==> src/rtl/instruction_issuer.sv <==
// Program sequencer: loadable 2**PC_W-word buffer issued word-by-word to the decoder over valid/ready.
// Optional ISSUER_LOOP_EN: the program repeats from address 0 until stop instead of ending at the last word.
module instruction_issuer #(
    parameter int PC_W    = 4,
    parameter int INSTR_W = 11
) (
    input  logic               clk,
    input  logic               reset_n,
    input  logic               wr_en,
    input  logic [PC_W-1:0]    wr_addr,
    input  logic [INSTR_W-1:0] wr_data,
    input  logic               start,
    input  logic               stop,
    input  logic [PC_W:0]      prog_len,
    output logic [INSTR_W-1:0] instruction,
    output logic               instr_valid,
    input  logic               instr_ready,
    output logic [PC_W-1:0]    pc,
    output logic               busy,
    output logic               done,
    output logic [1:0]         state
);

    typedef enum logic [1:0] {
        IDLE  = 2'b00,
        FETCH = 2'b01,
        ISSUE = 2'b10,
        DONE  = 2'b11
    } state_t;

    localparam int DEPTH = 2 ** PC_W;
    localparam logic [PC_W:0]   MAX_LEN = {1'b1, {PC_W{1'b0}}};
    localparam logic [PC_W:0]   LEN_ONE = 1;
    localparam logic [PC_W-1:0] PC_ONE  = 1;

    logic [INSTR_W-1:0] mem_q [DEPTH];

    state_t             state_q, state_d;
    logic [PC_W-1:0]    pc_q, pc_d;
    logic [PC_W:0]      len_q, len_d;
    logic [INSTR_W-1:0] instr_q, instr_d;
    logic               valid_q, valid_d;
    logic               busy_q, busy_d;
    logic               done_q, done_d;
    logic               last_word;
    logic               handshake;

    // Buffer is deliberately not reset; writes only land while idle.
    always_ff @(posedge clk) begin
        if (wr_en && state_q == IDLE) begin
            mem_q[wr_addr] <= wr_data;
        end
    end

    assign last_word = ({1'b0, pc_q} == (len_q - LEN_ONE));
    assign handshake = valid_q && instr_ready;

    always_comb begin
        state_d = state_q;
        pc_d    = pc_q;
        len_d   = len_q;
        instr_d = instr_q;
        valid_d = valid_q;
        case (state_q)
            IDLE: begin
                if (start) begin
                    len_d = (prog_len > MAX_LEN) ? MAX_LEN : prog_len;
                    if (prog_len != '0) begin
                        pc_d    = '0;
                        state_d = FETCH;
                    end else begin
                        state_d = DONE;
                    end
                end
            end
            FETCH: begin
                if (stop) begin
                    state_d = DONE;
                end else begin
                    instr_d = mem_q[pc_q];
                    valid_d = 1'b1;
                    state_d = ISSUE;
                end
            end
            ISSUE: begin
                // stop wins over advancing, but a same-cycle handshake still counts as accepted
                if (handshake) begin
                    valid_d = 1'b0;
                    if (stop) begin
                        state_d = DONE;
                    end else if (last_word) begin
`ifdef ISSUER_LOOP_EN
                        pc_d    = '0;
                        state_d = FETCH;
`else
                        state_d = DONE;
`endif
                    end else begin
                        pc_d    = pc_q + PC_ONE;
                        state_d = FETCH;
                    end
                end else if (stop) begin
                    valid_d = 1'b0;
                    state_d = DONE;
                end
            end
            DONE: begin
                state_d = IDLE;
            end
            default: begin
                state_d = IDLE;
            end
        endcase
        busy_d = (state_d == FETCH) || (state_d == ISSUE);
        done_d = (state_d == DONE);
    end

    always_ff @(posedge clk or negedge reset_n) begin
        if (!reset_n) begin
            state_q <= IDLE;
            pc_q    <= '0;
            len_q   <= '0;
            instr_q <= '0;
            valid_q <= 1'b0;
            busy_q  <= 1'b0;
            done_q  <= 1'b0;
        end else begin
            state_q <= state_d;
            pc_q    <= pc_d;
            len_q   <= len_d;
            instr_q <= instr_d;
            valid_q <= valid_d;
            busy_q  <= busy_d;
            done_q  <= done_d;
        end
    end

    assign instruction = instr_q;
    assign instr_valid = valid_q;
    assign pc          = pc_q;
    assign busy        = busy_q;
    assign done        = done_q;
    assign state       = state_q;

endmodule

==> config.mk <==
export PLATFORM = ihp-sg13g2
export DESIGN_NAME = instruction_issuer
export DESIGN_NICKNAME = d
export VERILOG_FILES = /design/src/rtl/instruction_issuer.sv
export SDC_FILE = /design/constraint.sdc
export NUM_CORES = 1
export LEC_CHECK = 0
export ABC_AREA = 0
export BUFFER_PORTS_ARGS = -buffer_cell sg13g2_buf_2
export CORE_ASPECT_RATIO = 1.75
export CORE_UTILIZATION = 55
export DETAILED_ROUTE_END_ITERATION = 8
export GPL_TIMING_DRIVEN = 0
export PLACE_DENSITY_LB_ADDON = 0.2
export SYNTH_ARGS = -nofsm -noshare
export SYNTH_HDL_FRONTEND = slang
export SYNTH_SLANG_ARGS = --single-unit
==> constraint.sdc <==
create_clock -name clk -period 2.54 [get_ports clk]
set_clock_uncertainty 0.2 [all_clocks]
set_input_delay 0.381 -clock clk [delete_from_list [all_inputs] [get_ports clk]]
set_output_delay 0.381 -clock clk [all_outputs]
set_load 0.005 [all_outputs]
==> results.toml <==
[detailed_routing]
viasPerCell = 6.053
top_layer = "Metal4"
vias = 6301
dr_wl_metal3_mm = 12.67
drtPass1Iterations = 4
drt_iter0_markers = 424
wl_per_cell_um = 32.22
wl_metal2_mm = 18.27
dr_wl_metal4_mm = 2.602
wirelength_mm = 33.54
drcViolationCount = 0
ant_nets = 0

[timing]
maxSlewViolCount = 0
min_period_ns = 2.148
whs_ns = 0.07324
timing.final.crit_share_pct = 84.57
fanout_violations = 0
setup_viol = 0
final-hold-violation-count = 0
tightest_slew_ns = 0.4574
fin_setup_tns_ns = 0
rsz0062_at_grt = "no"
slew_headroom_pct = 81.76
fmax_mhz = 465.6

[worst_setup_path]
end_kind = "register"
cp-start-kind = "register"
crit_type = "register to register"
crit_fanout = 8
critPathRequiredTime_ns = 2.52
crit_arrival_ns = 2.12

[synth]
syn_area_per_cell_um2 = 23.31
synth_common_cells = "207 x mux2_1, 201 x dfrbpq_1, 46 x o21ai_1"
yosysMostFrequentCell = "mux2_1"
synth_comb_area_leader = "multiplexers"
yosys_warnings = 1
synthFlopType = "dfrbpq_1"
synth_top_area_share_pct = 56.56
ys_seq_area_share_pct = 56.56
yosysTopAreaCell = "dfrbpq_1"
synthXorXnorAreaFrac_pct = 0.1667
synth_compound_area_share_pct = 5.448
synthSimpleGateAreaFrac_pct = 6.618
ys_types = 33
syn_inst = 747
synth_area_mm2 = 0.01741
ys_seq_elements = 201
synthMuxAreaShare_pct = 27.04
synth_area_leaders = "dfrbpq_1 57%, mux2_1 22%, mux4_1 5.5%"

[grt]
track_usage_pct = 10.01
grt_overflow = 0
grt_pass1_vias = 6607
grt_max_degree = 9
antenna_found_initial = 0
grt_pass1_wl_mm = 50.39

[final_layout]
diodes = 0
drive_gt1_share_pct = 9.510
final_nets = 1065
area_growth_pct = 19.39

[place]
post-dp-hpwl_mm = 26.60
numPortBuffers = 32
gp_congestion = 0.4639

[die]
dieArea_mm2 = 0.04583
core_area_mm2 = 0.03088
taps = 0
die_x_um = 169.5
rows = 61
dieHeight_um = 270.4
ios = 46
start_util_pct = 56.38

[clocking]
cts_made_buffers = 31
clk_latency_ns = 0.29
path_clk_slew_ns = 0.03
cts_buffer_depth = 3
cts_resized = 0
cts_tree = "done"
postCtsSetupRepairBufs = 0
ctsHoldBuffers = 0
h-tree-depth = 2
cts_root_buf = "buf_8"
clock-sinks = 201

[power]
p_per_area_mw_per_mm2 = 597.0
leakage_uw = 0.7733
fin_total_pwr_uw = 12410
ir_drop_mv = 7.042

[job]
drv_cap = 0

[worst_hold_path]
min_path_type = "primary input to register"

[status]
outcome = "complete, no violations"
==> cells by family after synthesis <==
logic type | after synthesis
simple gates | 129
other cells | 1
xor+xnor | 2
compound gates | 97
mux | 232
buf+inv | 85
flops | 201
==> routing by layer <==
metal	up-vias	track usage, %
Metal1	3274	-
Metal2	2840	27.07
Metal3	187	13.25
Metal4	0	1.373
Metal5	-	0
==> placed cells by master (no fill, tap or decap), types with 2 or more instances in the layout <==
cell type and count:
or2_1 2, nand3_1 10, a21oi_1 29, mux2_1 207, dfrbpq_1 201, a22oi_1 13, nand2_1 20, buf_4 8
o21ai_1 46, a21o_1 2, nor2_1 18, nand3b_1 2, nor4_1 3, nor3_1 5, nand2b_1 42, buf_8 7
inv_1 15, nand4_1 3, a221oi_1 6, and2_1 11, buf_1 93, mux4_1 25, xnor2_1 2, nor2b_1 6
buf_16 29, buf_2 52, and4_1 2, tiehi 176
==> stage by stage <==
stage | worst slack, ns | area (um2) | utilization (%) | instances
floorplan | 1.111 | 18680 | - | 922
global placement | 0.7359 | 18970 | 61.44 | 954
detailed placement | 0.4053 | 19350 | 62.66 | 1006
CTS | 0.4002 | 20790 | 67.32 | 1041
global route | 0.2382 | 20790 | 67.32 | 1041
finish | 0.3920 | 20790 | 67.32 | 1041
==> sequential cells by signal, indices dropped and copies added, names as in the netlist <==
| register | flops |
|---|---|
| busy | 1 |
| instr_valid | 1 |
| instruction | 11 |
| mem_q | 176 |
| state | 2 |
| pc | 4 |
| len_q | 5 |
| done | 1 |
==> worst paths after layout <==
path | start | end | slack [ns] | cells past startpoint
min | prog_len[2] | len_q[2]$_DFFE_PN0P_ | 0.07 | 3
min in group asynchronous | reset_n | pc[1]$_DFFE_PN0P_ | 0.25 | 2
max in group asynchronous | reset_n | state[0]$_DFF_PN0_ | 1.53 | 3
max | pc[1]$_DFFE_PN0P_ | instruction[6]$_DFFE_PN0P_ | 0.39 | 9
min reg2reg | mem_q[3][9]$_DFFE_PP_ | mem_q[3][9]$_DFFE_PP_ | 0.11 | 1
max reg2reg | pc[1]$_DFFE_PN0P_ | instruction[6]$_DFFE_PN0P_ | 0.39 | 9
==> power by group <==
part	total (uW)	switching (uW)	internal, uW
registers	6600	446	6160
logic	3100	1380	1720
clock network	2710	915	1790
total	12400	2740	9670
==> worst max-delay path, stage by stage, from the launching register on <==
cell and delay [ns]:
dfrbpq_1 0.18, buf_1 0.15, buf_2 0.15, buf_1 0.24, buf_2 0.20, buf_1 0.34, mux4_1 0.23, mux2_1 0.18
a22oi_1 0.09, o21ai_1 0.06
==> cell type report <==
class                      count  area (um2)
inverter                      14       76.20
buffer                        71       642.3
fill                        1387       10090
tie                          176        1277
clock buffer                  34        1433
timing repair buffer          84       667.7
sequential                   201        9847
clock inverter                 1       5.443
multi-input combinational    460        6838
Note: power is estimated with default switching activity, not from simulation.
